**src/rtl/cpu_pkg.sv**
```systemverilog
// Shared types and instruction-field positions for the 8-bit CPU control unit.
// Branch support is selected by the CPU_CTRL_BRANCH_EN macro in instr_decode and cpu_ctrl.
package cpu_pkg;

  typedef enum logic [3:0] {
    OP_NOP  = 4'd0,
    OP_ADD  = 4'd1,
    OP_SUB  = 4'd2,
    OP_AND  = 4'd3,
    OP_OR   = 4'd4,
    OP_XOR  = 4'd5,
    OP_LDI  = 4'd6,
    OP_MOV  = 4'd7,
    OP_JMP  = 4'd8,
    OP_BZ   = 4'd9,
    OP_HALT = 4'd15
  } opcode_e;

  typedef enum logic [2:0] {
    ALU_ADD    = 3'd0,
    ALU_SUB    = 3'd1,
    ALU_AND    = 3'd2,
    ALU_OR     = 3'd3,
    ALU_XOR    = 3'd4,
    ALU_PASS_B = 3'd5
  } alu_op_e;

  typedef enum logic [2:0] {
    ST_FETCH,
    ST_DECODE,
    ST_EXECUTE,
    ST_WRITEBACK,
    ST_HALT
  } ctrl_state_e;

  localparam int OPC_MSB = 15;
  localparam int OPC_LSB = 12;
  localparam int RD_MSB  = 11;
  localparam int RD_LSB  = 8;
  localparam int RS1_MSB = 7;
  localparam int RS1_LSB = 4;
  localparam int RS2_MSB = 3;
  localparam int RS2_LSB = 0;
  localparam int IMM_MSB = 7;
  localparam int IMM_LSB = 0;

endpackage

```
**src/rtl/instr_decode.sv**
```systemverilog
// Combinational decode of the latched instruction word into register-file and ALU controls.
// CPU_CTRL_BRANCH_EN enables JMP/BZ; without it opcodes 8 and 9 decode as NOP.
module instr_decode
  import cpu_pkg::*;
(
  input  logic [15:0] instr,
  output logic [3:0]  ra1,
  output logic [3:0]  ra2,
  output logic [3:0]  wa,
  output logic [2:0]  alu_op,
  output logic [7:0]  imm,
  output logic        imm_sel,
  output logic        is_write,
  output logic        is_branch,
  output logic        is_cond,
  output logic        is_halt
);

  opcode_e    opcode;
  logic [3:0] rd;
  logic [3:0] rs1;
  logic [3:0] rs2;

  assign opcode = opcode_e'(instr[OPC_MSB:OPC_LSB]);
  assign rd     = instr[RD_MSB:RD_LSB];
  assign rs1    = instr[RS1_MSB:RS1_LSB];
  assign rs2    = instr[RS2_MSB:RS2_LSB];

  // NOTE: every output gets a default before the case so no path leaves one unassigned (no latch).
  always_comb begin
    ra1       = rs1;
    ra2       = rs2;
    wa        = rd;
    alu_op    = ALU_ADD;
    imm       = instr[IMM_MSB:IMM_LSB];
    imm_sel   = 1'b0;
    is_write  = 1'b0;
    is_branch = 1'b0;
    is_cond   = 1'b0;
    is_halt   = 1'b0;
    case (opcode)
      OP_ADD: begin alu_op = ALU_ADD; is_write = 1'b1; end
      OP_SUB: begin alu_op = ALU_SUB; is_write = 1'b1; end
      OP_AND: begin alu_op = ALU_AND; is_write = 1'b1; end
      OP_OR:  begin alu_op = ALU_OR;  is_write = 1'b1; end
      OP_XOR: begin alu_op = ALU_XOR; is_write = 1'b1; end
      OP_LDI: begin
        alu_op   = ALU_PASS_B;
        imm_sel  = 1'b1;
        is_write = 1'b1;
      end
      // MOV routes rs1 through the B port so the ALU can pass it unchanged.
      OP_MOV: begin
        alu_op   = ALU_PASS_B;
        ra2      = rs1;
        is_write = 1'b1;
      end
`ifdef CPU_CTRL_BRANCH_EN
      OP_JMP: is_branch = 1'b1;
      OP_BZ: begin
        is_branch = 1'b1;
        is_cond   = 1'b1;
        ra1       = rd;
      end
`endif
      OP_HALT: is_halt = 1'b1;
      default: ;
    endcase
  end

endmodule

```
**src/rtl/cpu_ctrl.sv**
```systemverilog
// Multi-cycle fetch/decode/execute/writeback sequencer and program counter for the 8-bit CPU.
// Define CPU_CTRL_BRANCH_EN to enable JMP/BZ; otherwise they behave as NOP.
module cpu_ctrl
  import cpu_pkg::*;
#(
  parameter int              PC_W     = 8,
  parameter logic [PC_W-1:0] RESET_PC = '0
) (
  input  logic            clk,
  input  logic            reset,
  output logic            imem_req,
  output logic [PC_W-1:0] imem_addr,
  input  logic            imem_ack,
  input  logic [15:0]     imem_data,
  output logic [3:0]      RA1,
  output logic [3:0]      RA2,
  output logic [3:0]      WA,
  output logic            write_enable,
  input  logic [7:0]      RD1,
  output logic [2:0]      alu_op,
  output logic [7:0]      imm,
  output logic            imm_sel,
  output logic [PC_W-1:0] pc,
  output logic            halted
);

  ctrl_state_e     state_q, state_d;
  logic [PC_W-1:0] pc_q, pc_d;
  logic [15:0]     instr_q, instr_d;
  logic            imem_req_q, imem_req_d;
  logic            write_enable_q, write_enable_d;
  logic            halted_q, halted_d;

  logic is_write, is_branch, is_cond, is_halt, branch_taken;
  logic [PC_W-1:0] branch_target;

  instr_decode u_decode (
    .instr     (instr_q),
    .ra1       (RA1),
    .ra2       (RA2),
    .wa        (WA),
    .alu_op    (alu_op),
    .imm       (imm),
    .imm_sel   (imm_sel),
    .is_write  (is_write),
    .is_branch (is_branch),
    .is_cond   (is_cond),
    .is_halt   (is_halt)
  );

  assign branch_target = PC_W'(imm);

`ifdef CPU_CTRL_BRANCH_EN
  assign branch_taken = is_branch && (!is_cond || RD1 == 8'h00);
`else
  logic unused_branch;
  assign unused_branch = ^{RD1, is_branch, is_cond};
  assign branch_taken  = 1'b0;
`endif

  always_comb begin
    state_d        = state_q;
    pc_d           = pc_q;
    instr_d        = instr_q;
    imem_req_d     = imem_req_q;
    write_enable_d = 1'b0;
    halted_d       = halted_q;
    case (state_q)
      // The request is registered, so an ack only counts once the request is visible.
      ST_FETCH: begin
        imem_req_d = 1'b1;
        if (imem_req_q && imem_ack) begin
          instr_d    = imem_data;
          imem_req_d = 1'b0;
          state_d    = ST_DECODE;
        end
      end
      ST_DECODE: state_d = ST_EXECUTE;
      ST_EXECUTE: begin
        if (is_halt) begin
          state_d  = ST_HALT;
          halted_d = 1'b1;
        end else if (is_write) begin
          state_d        = ST_WRITEBACK;
          write_enable_d = (WA != 4'd0);
        end else begin
          state_d    = ST_FETCH;
          imem_req_d = 1'b1;
          pc_d       = branch_taken ? branch_target : pc_q + PC_W'(1);
        end
      end
      ST_WRITEBACK: begin
        state_d    = ST_FETCH;
        imem_req_d = 1'b1;
        pc_d       = pc_q + PC_W'(1);
      end
      ST_HALT: ;
      default: state_d = ST_FETCH;
    endcase
  end

  // NOTE: sequential state uses non-blocking assignments so every flop samples pre-edge values.
  always_ff @(posedge clk or posedge reset) begin
    if (reset) begin
      state_q        <= ST_FETCH;
      pc_q           <= RESET_PC;
      instr_q        <= 16'h0000;
      imem_req_q     <= 1'b0;
      write_enable_q <= 1'b0;
      halted_q       <= 1'b0;
    end else begin
      state_q        <= state_d;
      pc_q           <= pc_d;
      instr_q        <= instr_d;
      imem_req_q     <= imem_req_d;
      write_enable_q <= write_enable_d;
      halted_q       <= halted_d;
    end
  end

  assign imem_req     = imem_req_q;
  assign imem_addr    = pc_q;
  assign pc           = pc_q;
  assign write_enable = write_enable_q;
  assign halted       = halted_q;

endmodule
```
**config.mk**
```make
export PLATFORM = ihp-sg13g2
export DESIGN_NAME = cpu_ctrl
export DESIGN_NICKNAME = d
export VERILOG_FILES = /design/src/rtl/cpu_pkg.sv /design/src/rtl/instr_decode.sv /design/src/rtl/cpu_ctrl.sv
export SDC_FILE = /design/constraint.sdc
export NUM_CORES = 1
export LEC_CHECK = 0
export BUFFER_PORTS_ARGS = -buffer_cell sg13g2_buf_4
export CAP_MARGIN = 25
export CORE_ASPECT_RATIO = 1.5
export CORE_MARGIN = 22
export CORE_UTILIZATION = 23
export DETAILED_ROUTE_END_ITERATION = 7
export SYNTH_ARGS = -nofsm -noshare
export SYNTH_HDL_FRONTEND = slang
export SYNTH_SLANG_ARGS = --single-unit
```
**constraint.sdc**
```tcl
create_clock -name clk -period 2.3 [get_ports clk]
set_input_delay 0 -clock clk [delete_from_list [all_inputs] [get_ports clk]]
set_output_delay 0 -clock clk [all_outputs]
set_load 0.01 [all_outputs]
```
==> flow_results.org, run 1 <==
** Floorplanning
- The floorplan step defined a die boundary enclosing 23710 um2.
- Core area :: around 12000 um2
- The design received a total of 0 well taps at floorplan.
- After floorplanning, the core was divided into 35 placement rows.
- The die is ~180 um tall.
- Die width :: around 130 um
- The initial utilization of the core area, before any placement, comes to 0.2340.
- Top-Level Pins :: 70

** Detailed routing
- Average wire per standard cell :: about 28 um
- The detailed router placed 1121 vias in this run.
- Using the TritonRoute via totals, the vias-per-cell ratio works out to about 5.2.
- The pre-antenna-repair detailed-routing pass consisted of 3 iterations.
- The final layout contains routed wiring with a total length of between 5 and 6 mm.
- Post-route antenna net violation count :: 0
- Violation count after the first detailed-route iteration :: 36
- After detailed routing, the number of remaining DRC violations is 0.

** Yosys
- Counting every instance in the synthesized netlist gives around 150.
- Mapped cell area :: 2749 um2
- Synthesized flop and latch total :: 30
- Number of warning messages in the yosys log :: 1
- Synth Flop Type :: sg13g2_dfrbpq_1
- Average cell area after synthesis :: about 19 um2
- Synth Net Count :: ~180
- Yosys top cell by area :: sg13g2_dfrbpq_1
- Of the synthesized area, sequential elements account for 0.5347.
- Share of Yosys cell area claimed by the top area cell type :: 0.5347
- Dominant cells by area after synthesis :: sg13g2_dfrbpq_1, sg13g2_mux2_1, sg13g2_buf_1, sg13g2_nor2_1, sg13g2_nor4_2
- In this run, distinct cell masters in the synthesized netlist total 26.

** Setup path
- Data arrives at the worst endpoint at roughly 1.3 ns.
- Number of buffers and inverters on the critical path :: 1
- For this run, the slowest stage of the critical path takes approximately 0.32 ns.
- The worst register-to-register path ends at instr_q[15]$_DFFE_PP0P_.
- Setup slack on the worst reg-to-reg path comes out at roughly 1.1 ns.
- Startpoint class of the critical path :: flop
- Highest fanout seen on the critical path :: 8
- The worst setup path is of the flop to flop kind.
- Length in cells of the worst reg-to-reg path :: 4
- Cells along the critical path :: nor2_2 -> nand4_1 -> buf_1 -> mux2_1
- Origin of the critical flop-to-flop path :: state_q[0]$_DFFE_PP0P_
- Data required time at the worst endpoint :: approximately 2.4 ns
- Launch point of the critical path :: state_q[0]$_DFFE_PP0P_
- The worst setup path is captured at a flop.
- The largest individual stage delay along the critical path comes from the cell sg13g2_nand4_1.
- Family with the most delay on the worst path :: simple AND/OR/NAND/NOR gates

** GRT
- Antenna violations before repair :: 0
- Entering global routing, the biggest net connects 9 pins.
- Via count of the first global-routing pass :: ~1300
- Global route total overflow :: 0
- Overall Global Routing Usage :: 0.03704
- Wire length of the first global-routing pass :: 9.079 mm

** Layout
- Total number of nets in the final design :: approximately 240
- Area taken by multi-input logic gates :: between 1000 and 1500 um2
- N_diodes :: 0
- Relative area change from synthesis to final layout :: 40.20%
- Most common cell after layout, fill and taps aside :: sg13g2_buf_4
- The sequential cells in the finished layout cover a total of roughly 1500 um2.
- The filler cells instantiated in the layout total just under 800.
- Fraction of final layout cells with drive strength greater than 1 :: 0.3628
- The top cell types in the final layout, fill and taps aside, are sg13g2_buf_4, sg13g2_dfrbpq_1, sg13g2_mux2_1.

** Job
- Across the run, the number of max-cap violations was 0.

** Hold path
- The path class of the tightest hold or removal check is input pin to async pin.

** Clock tree
- H-tree levels :: 3
- After clock tree synthesis, the clock-pin slew on the worst setup and hold paths is approximately 0.040 ns.
- TritonCTS clock tree :: done
- Inserted Clock Buffers :: 9
- CTS sink count :: 30
- Worst-case clock buffer depth :: 2
- At the later pin of the worst-skew pair, clock insertion delay measures about 0.22 ns.
- Buffer cell driving the clock tree root :: sg13g2_buf_4
- The number of setup buffers added after CTS is 0.
- Number of hold-repair buffers added at the cts stage :: 16
- Post-CTS repair changed the size of 0 cells.

** Timing
- In this run the tightest slew margin relative to its limit is 0.8277.
- Timing would allow up to around 0.85 GHz.
- The number of max-fanout violations in the final report came to 0.
- Worst hold-check slack :: a little over 0.09 ns
- Final period demand of the worst path :: approximately 1.2 ns
- Transition time at the pin with the least slew margin :: ~0.43 ns
- Setup violations remaining at the end of the flow were counted as 0.
- Between clock sinks in the finished design, the worst skew comes to about 0.0028 ns.
- The max-slew violation total from the final report is 0.
- The number of hold-slack violations in the final timing report came to 0.
- Final period utilization :: 0.5094
- Setup repair after global routing left no endpoint under its margin.
- Setup TNS after final layout :: 0 ns

** Placed design
- After legalization and detailed placement, the total HPWL measured between 4 and 5 mm.
- Port Buffers :: 61
- Weighted congestion reported at the end of routability-driven placement :: approximately 0.55

** Status
- Outcome :: completed

** Pwr
- Summed over all cells, the static leakage comes to between 500 and 600 nW.
- Power per cell area :: between 600 and 700 nW/um2
- VDD sags by at most 0.008508 V.
==> worst max path at each step <==
stage | cells after the start | slack (ns) | to
3_5_place_dp | 4 | 1.12 | instr_q[15]$_DFFE_PP0P_
2_1_floorplan | 4 | 1.43 | imem_addr[7]$_DFFE_PP0P_
4_1_cts | 5 | 1.09 | RA2[2]
6_report | 4 | 1.13 | instr_q[15]$_DFFE_PP0P_
5_1_grt | 4 | 1.0 | instr_q[5]$_DFFE_PP0P_
3_3_place_gp | 4 | 1.12 | instr_q[5]$_DFFE_PP0P_
==> per-stage QoR <==
stage	worst slack, ns	area (um2)	util	instances	power, mW
after floorplan	1.429	2749	-	148	1.651
after global placement	1.119	3451	0.2937	188	2.064
after detailed placement	1.118	3451	0.2937	188	2.083
after CTS	1.089	3854	0.3280	215	2.379
after global routing	0.9960	3854	0.3280	215	2.480
final	1.128	3854	0.3280	215	2.328
==> metal layers <==
| metal | up-vias | global-route usage | wire (um) |
|---|---|---|---|
| Metal5 | - | 0 | 0 |
| Metal4 | 0 | 0 | 5 |
| Metal3 | 4 | 0.06234 | 2866 |
| Metal2 | 489 | 0.08899 | 3108 |
| Metal1 | 628 | - | - |
==> power by group <==
part	switching, mW	internal [mW]
registers	0.149	1.01
logic	0.362	0.535
clock network	0.123	0.145
total	0.635	1.69
==> layout make-up <==
class                   instances  share of cell area
flip-flops and latches         30              0.3814
repair buffers                 83              0.3089
clock buffers                   9             0.03390
clock inverters                 2            0.002825
multi-input cells              82              0.2604
inverters                       9             0.01271
==> cell usage after synthesis (all sizes together) (5+ instances only) <==
cell type,number
dfrbpq,30
buf,27
mux2,20
nor2,15
inv,9
nor3,7
nand2,6
a21oi,5
==> cell families after synthesis <==
group           Yosys count  synth area share
compound gates           11           0.04025
xor+xnor                  8           0.04224
buf+inv                  36            0.1003
flops                    30            0.5347
mux                      20            0.1320
simple gates             43            0.1505
==> state kept, by name (all words and copies together) (netlist names) <==
name	count
state_q	3
instr_q	16
halted	1
imem_addr	8
write_enable	1
imem_req	1
Power figures use the tool's default switching activity.
==> run 2: changes to the inputs <==
--- a/config.mk
+++ b/config.mk
@@ -5,6 +5,7 @@
 export SDC_FILE = /design/constraint.sdc
 export NUM_CORES = 1
 export LEC_CHECK = 0
+export ABC_AREA = 1
 export BUFFER_PORTS_ARGS = -buffer_cell sg13g2_buf_4
 export CAP_MARGIN = 25
 export CORE_ASPECT_RATIO = 1.5
==> constraint.sdc (replaced) <==
create_clock -name clk -period 1.1 [get_ports clk]
set_input_delay 0 -clock clk [delete_from_list [all_inputs] [get_ports clk]]
set_output_delay 0 -clock clk [all_outputs]
set_load 0.01 [all_outputs]
==> run 2 against run 1 <==
  * Highest routed layer is now Metal3
  * Clock skew about the same
  * Sequential power increased by 110%
  * First-iteration DRC count decreased by 28%
  * Power increased by 110%
  * Combinational power increased by 110%
  * Non-clock buffer count increased by 8
  * Sequential share of layout area decreased by 0.87 points
  * Largest cell class unchanged
  * Synthesized cell count increased by 11%
  * Area after synthesis increased by 0.13%
  * Critical path type is now flop to output pin
==> flow_results.org, run 2 <==
** Status
- The run finished with clean final reports.

** Timing
- Setup repair after global routing left no endpoint under its margin.
- Pins over their fanout limit :: 0 (unchanged)
- Dividing the final minimum period by the clock period gives 0.9045.
- Worst relative slew slack :: 0.9065 (+0.07877)
- Static timing analysis puts the maximum clock frequency at 1.005 GHz.
- Clock Skew :: 0.002952 ns (+0.0002013 ns)
- Transition time at the pin with the least slew margin :: 0.2345 ns (-0.1975 ns)
- The number of hold-slack violations in the final timing report was 0 (unchanged).
- The worst path needs 0.9950 ns of the cycle, external delays included.
- The max-slew violation total from the final report was 0 (unchanged).
- The setup total negative slack is 0 ns (unchanged).
- Final setup fails :: 0 (unchanged)

** Layout
- Counting flops per register, the top entry is instr_q.
- The area growth from synthesis to layout is 43.44%.
- Area taken by multi-input logic gates :: 997.9 um2 (-0.54%)
- Most common cell after layout, fill and taps aside :: sg13g2_buf_4
- N_diodes :: 0 (unchanged)
- The share of final-layout standard cells stronger than drive strength 1 came to 0.3389 (-0.02388).
- Commonest cells after routing, fill and taps aside :: sg13g2_buf_4, sg13g2_dfrbpq_1, sg13g2_nand2_1
- Total number of nets in the final design :: 266 (+9.9%)
- The area used by sequential logic in the layout was 1471 um2 (+0.12%).
- Number of fillers in the final layout :: 758 (-4.4%)
- The number of standard cells in the layout, taps in and fillers out was 239 (+11%).
- Number of flip-flops in the largest register :: 16 (unchanged)

** Yosys
- Synthesized flop and latch total :: 30 (unchanged)
- Yosys top cell by area :: sg13g2_dfrbpq_1
- For this run, the leading register cell type out of synthesis is sg13g2_dfrbpq_1.
- Yosys attributes the largest share of cell area to sg13g2_dfrbpq_1, sg13g2_mux2_1, sg13g2_buf_1, sg13g2_nand2_1, sg13g2_nor2_1.
- Mapped cell area :: 2752 um2 (+0.13%)
- The count of cell types in the netlist is 22 (-15%).
- The most common cell in the synthesized netlist is sg13g2_dfrbpq_1.
- Average cell area after synthesis :: 16.68 um2 (-10%)
- The synthesized netlist net count is 192 (+9.7%).
- The sequential fraction of the synthesis area is 0.5339 (-0.0007122).
- Share of Yosys cell area claimed by the top area cell type :: 0.5339 (-0.0007122)
- Number of warning messages in the yosys log :: 1 (unchanged)
- Gate count of the mapped netlist :: 165 (+11%)
- Most instantiated cells after synthesis :: sg13g2_dfrbpq_1, sg13g2_buf_1, sg13g2_nand2_1

** Detailed routing
- The wire length on Metal4 came to 0 um (-100%).
- Uppermost layer routed :: Metal3
- DRC violations left :: 0 (unchanged)
- Final routed wirelength across all metal layers :: 5.973 mm (-0.12%)
- The via count came to 1181 (+5.4%).
- The length of the first detailed-routing pass in iterations came to 3 (unchanged).
- Metal2 wire length :: 3.457 mm (+11%)
- Average wire per standard cell :: 24.99 um (-10%)
- The number of violations reported at the end of detailed-routing iteration 0 came to 26 (-28%).
- Via count normalized by instance count :: 4.941 (-5.2%)
- Wire length on Metal3 :: 2.516 mm (-12%)
- Post-route antenna net violation count :: 0 (unchanged)

** Setup path
- The worst setup path is captured at an output pin.
- The count of cell instances traversed by the critical path is 5 (+1).
- Endpoint of the most critical register-to-register path :: instr_q[13]$_DFFE_PP0P_
- The worst register-to-register path begins at imem_req$_DFFE_PP0P_.
- The critical path ends at RA2[0].
- The critical path is of the flop to output pin type.
- The delay contributed by the slowest stage of the critical path was 0.20 ns (-0.12 ns).
- Launch point of the critical path :: instr_q[15]$_DFFE_PP0P_
- Family with the most delay on the worst path :: simple AND/OR/NAND/NOR gates
- The required time of the critical path is 1.10 ns (-1.31 ns).
- The worst endpoint data arrival time is 0.99 ns (-0.29 ns).
- For this design, the slowest cell found on the critical path is sg13g2_or2_2.
- Length in cells of the worst reg-to-reg path :: 7 (+3)
- Cells along the critical path :: inv_2 -> nand2_2 -> or2_2 -> mux2_1 -> buf_4
- Startpoint class of the critical path :: flop
- Highest fanout seen on the critical path :: 6 (-2)
- The number of buffers and inverters on the critical path was 2 (+1).
- The setup slack of the most critical reg-to-reg path was 0.13 ns (-1.00 ns).

** GRT
- The via count of the first global-routing pass was 1287 (-1.2%).
- Overall Global Routing Usage :: 0.03678 (-0.0002572)
- Wire length of the first global-routing pass :: 9.115 mm (+0.40%)
- The aggregate global routing overflow came to 0 (unchanged).
- The largest net degree at the start of global routing is 9 (unchanged).
- The number of antenna violations at the first check in global routing came to 0 (unchanged).

** Pwr
- The internal power contribution was 3.523 mW (+110%).
- The clock share of power is 0.116 (about the same).
- Max VDD drop :: 0.01354 V (+59%)
- The share of total power in sequential cells was 0.493 (-0.006).
- Power per cell area :: 1226 nW/um2 (+100%)
- Leak :: 519.5 nW (about the same)
- The fraction of power spent switching nets is 0.2721 (-0.0004810).
- Combinational fraction of design power :: 0.391 (+0.006)
- The power dissipated by switching net loads is 1.317 mW (+110%).

** Floorplanning
- The standard-cell row count is 35 (unchanged).
- Die width :: 133.3 um (about the same)
- The chip height is 178.0 um (about the same).
- TAP cells :: 0 (unchanged)
- Starting utilization of the core area :: 0.2343 (+0.0003089)
- The overall die area came to 23730 um2 (about the same).
- The area of the placeable core came to 11750 um2 (unchanged).
- Top-Level Pins :: 70 (unchanged)

** Hold path
- The tightest min-delay check is of the input pin to flop type.

** Clock tree
- The H-tree depth came to 3 (unchanged).
- CTS sink count :: 30 (unchanged)
- The worst-case clock buffer depth was 2 (unchanged).
- Latest clock arrival within the worst-skew pair :: 0.22 ns (about the same)
- The TritonCTS buffer count was 9 (unchanged).
- Clock-pin transition on the worst setup and hold timing paths :: 0.04 ns (about the same)
- TritonCTS clock tree :: done
- Buffer cell driving the clock tree root :: sg13g2_buf_4

** Placed design
- Weighted congestion reported at the end of routability-driven placement :: 0.5255 (-4.5%)
- The count of input and output buffers came to 61 (unchanged).
- The detailed placement HPWL is 4.714 mm (-2.2%).
- # placed instances :: 209 (+11%)

** Job
- The number of maximum-capacitance violations was 0 (unchanged).
==> run 2: what timing repair did <==
item | CTS | global route
pin swaps | 1 | 1
hold buffers | 16 | 0
setup buffers | 0 | 3
setup endpoints to repair | 4 | 8
gates cloned | 0 | 0
resized for setup | 2 | 4
hold endpoints to repair | 16 | 0
==> run 2: how the worst min path moves through the flow <==
stage	end	depth (start not counted)	start	slack (ns)
global placement	instr_q[13]$_DFFE_PP0P_	3	imem_data[13]	0.18
finish	state_q[0]$_DFFE_PP0P_	5	imem_ack	0.06
detailed placement	instr_q[12]$_DFFE_PP0P_	3	imem_data[12]	0.18
global route	state_q[0]$_DFFE_PP0P_	5	imem_ack	0.07
floorplan	instr_q[12]$_DFFE_PP0P_	2	imem_data[12]	0.11
CTS	state_q[0]$_DFFE_PP0P_	5	imem_ack	0.06
==> run 2: logic make-up (layout without fill, tap and decap cells) <==
kind of cell    after synthesis  in the layout  share of synthesized area
simple gates                 54             54                     0.1595
flops                        30             30                     0.5339
mux                          16             16                     0.1055
buf+inv                      41            115                     0.1081
xor+xnor                      7              7                    0.03691
compound gates               17             17                    0.05603
==> run 2: cell type report <==
cell class	instances	share of cell area
Sequential cell	30	0.3727
Timing Repair Buffer	91	0.3189
Multi-Input combinational cell	94	0.2528
Clock buffer	9	0.03309
Inverter	13	0.01976
Clock inverter	2	0.002757
==> run 2: power groups by stage <==
stage / Combinational (mW) / Sequential (mW) / Clock, mW
6_report: 1.89 / 2.39 / 0.561
4_1_cts: 1.90 / 2.39 / 0.583
3_3_place_gp: 1.83 / 2.39 / 0
2_1_floorplan: 1.05 / 2.33 / 0
5_1_grt: 2.09 / 2.44 / 0.638
3_5_place_dp: 1.85 / 2.41 / 0
==> run 2: per-stage QoR <==
stage | power (mW) | hold WS [ns] | area, um2 | worst slack (ns) | utilization
after floorplan | 3.378 | 0.1141 | 2752 | 0.1817 | -
after global placement | 4.221 | 0.1815 | 3502 | 0.1258 | 0.2981
after detailed placement | 4.259 | 0.1801 | 3502 | 0.1138 | 0.2981
after CTS | 4.878 | 0.05999 | 3910 | 0.02099 | 0.3328
after global routing | 5.173 | 0.07350 | 3948 | 0.002299 | 0.3361
final | 4.841 | 0.06225 | 3948 | 0.1050 | 0.3361
==> run 2: layer usage <==
metal	GRT usage	up-vias
Metal1	-	690
Metal2	0.09575	491
Metal3	0.05635	0
Metal4	0	0
Metal5	0	-
==> run 2: worst reg2reg max path: cells and delay by family (launching register included) <==
| family | cells | stage delay, ns |
|---|---|---|
| AND/OR/NAND/NOR | 4 | 0.34 |
| buffers and inverters | 2 | 0.26 |
| flip-flops | 1 | 0.21 |
| AO/OA/AOI/OAI | 1 | 0.04 |
==> run 3: changes to the inputs <==
==> constraint.sdc (replaced) <==
create_clock -name clk -period 1 [get_ports clk]
set_input_delay 0 -clock clk [delete_from_list [all_inputs] [get_ports clk]]
set_output_delay 0 -clock clk [all_outputs]
set_load 0.01 [all_outputs]
==> run 3 against run 2 <==
  * Die area is the same
  * Worst hold slack worse by 0.021 ns
  * Cell count is 3.8% higher
  * Design area rose by 2.7%
  * First-iteration DRC count up 120%
  * Critical path depth shrank 1
  * Largest cell class unchanged
  * Global-route usage hardly changed
  * Critical path type unchanged
  * Largest power group unchanged
==> flow_results.org, run 3 (synthesis gave the netlist of run 2 again) <==
** Layout
- Count of non-filler cells in the finished layout :: 248 (+3.8%)
- Commonest cells after routing, fill and taps aside :: sg13g2_buf_4, sg13g2_dfrbpq_1, sg13g2_nand2_1
- The diode insertion count for antenna repair was 0 (unchanged).
- The number of nets in the layout came to 275 (+3.4%).
- The layout filler cell count came to 785 (+3.6%).
- The library cell used most frequently in the layout, excluding fill and tap cells, is sg13g2_buf_4.
- The area growth from synthesis to layout is 47.26%.
- The register with the most flip-flops in the final layout is instr_q.
- The share of final-layout standard cells stronger than drive strength 1 was 0.3629 (+0.02399).
- Number of flip-flops in the largest register :: 16 (unchanged)

** Setup path
- Endpoint of the most critical register-to-register path :: imem_addr[3]$_DFFE_PP0P_
- The worst setup path is of the flop to output pin kind.
- Reg-to-reg slack, setup :: 0.08 ns (-0.05 ns)
- Highest fanout seen on the critical path :: 4 (-2)
- Data required time at the worst endpoint :: 1.00 ns (-0.10 ns)
- In this run the worst setup path begins at instr_q[12]$_DFFE_PP0P_.
- Origin of the critical flop-to-flop path :: state_q[2]$_DFFE_PP0P_
- The number of cell instances on the worst register-to-register path is 6 (-1).
- Critical Path End Type :: output pin
- Startpoint class of the critical path :: flop
- The worst endpoint data arrival time is 0.93 ns (-0.06 ns).

** Clock tree
- Worst-case clock buffer depth :: 2 (unchanged)
- The TritonCTS buffer count is 9 (unchanged).
- The number of sinks on the clock net came to 30 (unchanged).
- The root buffer cell chosen for the clock tree is sg13g2_buf_4.
- The clock transition at the register clock pins on the worst setup and hold paths after CTS came to 0.04 ns (about the same).
- The later-pin clock latency in the skew report came to 0.22 ns (about the same).
- The H-tree depth was 3 (unchanged).
- TritonCTS clock tree :: done

** Placed design
- HPWL after detailed placement :: 4.723 mm (+0.20%)
- # placed instances :: 218 (+4.3%)
- Weighted congestion reported at the end of routability-driven placement :: 0.5261 (+0.11%)
- The count of input and output buffers is 61 (unchanged).

** Timing
- Number of hold-slack violations in the final timing report :: 0 (unchanged)
- The normalized max-slew margin was 0.9234 (+0.01693).
- Of the available clock period, the critical path in the final layout requires 0.9338.
- The total of endpoints with negative setup slack in the final report came to 0 (unchanged).
- Transition time at the pin with the least slew margin :: 0.1921 ns (-0.04244 ns)
- Setup TNS after final layout :: 0 ns (unchanged)
- Based on the critical path, the design can be clocked at up to roughly 1.1 GHz.
- Clock Skew :: 0.007615 ns (+0.004663 ns)
- Number of max-slew violations in the final report :: 0 (unchanged)
- Setup repair after global routing could not meet its margin everywhere.
- The worst path needs 0.9338 ns of the cycle, external delays included.
- Pins over their fanout limit :: 0 (unchanged)
- Worst hold-check slack :: 0.04134 ns (-0.02091 ns)

** GRT
- The number of antenna violations at the first check in global routing was 0 (unchanged).
- Global route total overflow :: 0 (unchanged)
- Metal2 is the most crowded layer.
- The global routing Metal4 resource utilization is 0 (unchanged).
- Via count of the first global-routing pass :: 1332 (+3.5%)
- Wire length of the first global-routing pass :: 9.014 mm (-1.1%)
- The combined global-route utilization of all metal layers was 0.03631 (-0.0004716).
- The largest net degree at the start of global routing was 9 (unchanged).
- Metal2 track utilization from global routing :: 0.09416 (-0.001589)
- Metal3 capacity usage during global routing :: 0.05590 (-0.0004496)

** Hold path
- The path with the worst hold slack has its endpoint at state_q[0]$_DFFE_PP0P_.
- The tightest min-delay check is of the input pin to flop type.
- Min-Delay Startpoint :: imem_ack
- The depth of the worst hold-timing path was 5 (unchanged).

** Pwr
- The total leakage power is 508.8 nW (-2.1%).
- Power per cell area :: 1352 nW/um2 (+10%)
- Max VDD drop :: 0.008125 V (-40%)

** Floorplanning
- Die width :: 133.3 um (unchanged)
- The area of the placeable core was 11750 um2 (unchanged).
- The number of ports placed on the die boundary is 70 (unchanged).
- Standard-cell rows :: 35 (unchanged)
- The chip height is 178.0 um (unchanged).
- Die ar. :: 23730 um2 (unchanged)
- TAP cells :: 0 (unchanged)
- The initial core utilization came to 0.2343 (unchanged).

** Detailed routing
- The final routed wirelength across all metal layers is 6.086 mm (+1.9%).
- Average wire per standard cell :: 24.54 um (-1.8%)
- Post-route antenna net violation count :: 0 (unchanged)
- The via count came to 1217 (+3.0%).
- Number of iterations in the first detailed-routing pass :: 4 (+1)
- The number of violations reported at the end of detailed-routing iteration 0 is 57 (+120%).
- The number of DRC violations after detailed routing is 0 (unchanged).
- Via count normalized by instance count :: 4.907 (-0.69%)

** Job
- Max-cap violation count :: 0 (unchanged)

** Status
- The flow ran to the end, and the final reports show no timing, DRC or antenna violations.
-- run 3: cell types whose count changed in the layout (fill, tap and decap cells not counted) --
cell / before / now
sg13g2_buf_1: 11 / 18
sg13g2_dfrbpq_1: 29 / 26
sg13g2_dfrbpq_2: 1 / 4
sg13g2_nand2_1: 24 / 22
sg13g2_nand2_2: 2 / 4
sg13g2_buf_2: 2 / 3
sg13g2_buf_8: 0 / 1
sg13g2_inv_1: 13 / 12
sg13g2_inv_4: 1 / 2
sg13g2_nor2_1: 12 / 11
sg13g2_nor2_2: 0 / 1
-- run 3: report_power, final --
part | internal (mW) | total (mW) | switching (mW)
clock | 0.334 | 0.620 | 0.285
sequential | 2.33 | 2.59 | 0.264
combinational | 1.31 | 2.26 | 0.959
total | 3.97 | 5.48 | 1.51
-- run 3: layout make-up --
type / instances / area (um2) / area share
Multi-Input combinational cell: 94 / 1009 / 0.2489
Timing Repair Buffer: 100 / 1343 / 0.3312
Inverter: 13 / 83.46 / 0.02059
Clock buffer: 9 / 130.6 / 0.03223
Sequential cell: 30 / 1477 / 0.3644
Clock inverter: 2 / 10.89 / 0.002686
-- run 3: critical path, cell delays in order, from the launching register on --
cell and delay [ns]:
sg13g2_dfrbpq_2 0.20, sg13g2_nand2_2 0.07, sg13g2_or2_2 0.19, sg13g2_mux2_1 0.16, sg13g2_buf_4 0.10
-- run 3: worst max-delay path by stage --
stage                                          end  slack [ns]  cells past startpoint
after global placement     instr_q[13]$_DFFE_PP0P_        0.05                      7
after floorplan           imem_addr[6]$_DFFE_PP0P_        0.08                      6
after CTS                                   RA2[3]       0.009                      4
final                                       RA2[1]        0.07                      4
after global routing                        RA2[2]      -0.008                      5
after detailed placement   instr_q[13]$_DFFE_PP0P_        0.04                      7
-- run 3: repair_timing --
action / CTS / global route
hold buffers: 16 / 0
pin swaps: 1 / 2
endpoints found under the hold margin: 16 / 0
gates resized for setup: 2 / 14
setup buffers: 0 / 3
endpoints found under the setup margin: 4 / 24
-- run 3: routing by layer --
| layer | up-vias | wire, um | part of all wire |
|---|---|---|---|
| Metal5 | - | 0 | 0 |
| Metal4 | 0 | 18 | 0.0030 |
| Metal3 | 7 | 2579 | 0.42 |
| Metal2 | 510 | 3488 | 0.57 |
| Metal1 | 700 | - | - |
-- run 3: metrics by stage --
step	power, mW	worst slack [ns]	utilization	area, um2
floorplan	3.715	0.08172	-	2752
global placement	4.712	0.04875	0.3042	3574
detailed placement	4.750	0.04193	0.3042	3574
CTS	5.430	0.008884	0.3388	3981
global route	5.812	-0.008217	0.3450	4053
finish	5.480	0.06616	0.3450	4053
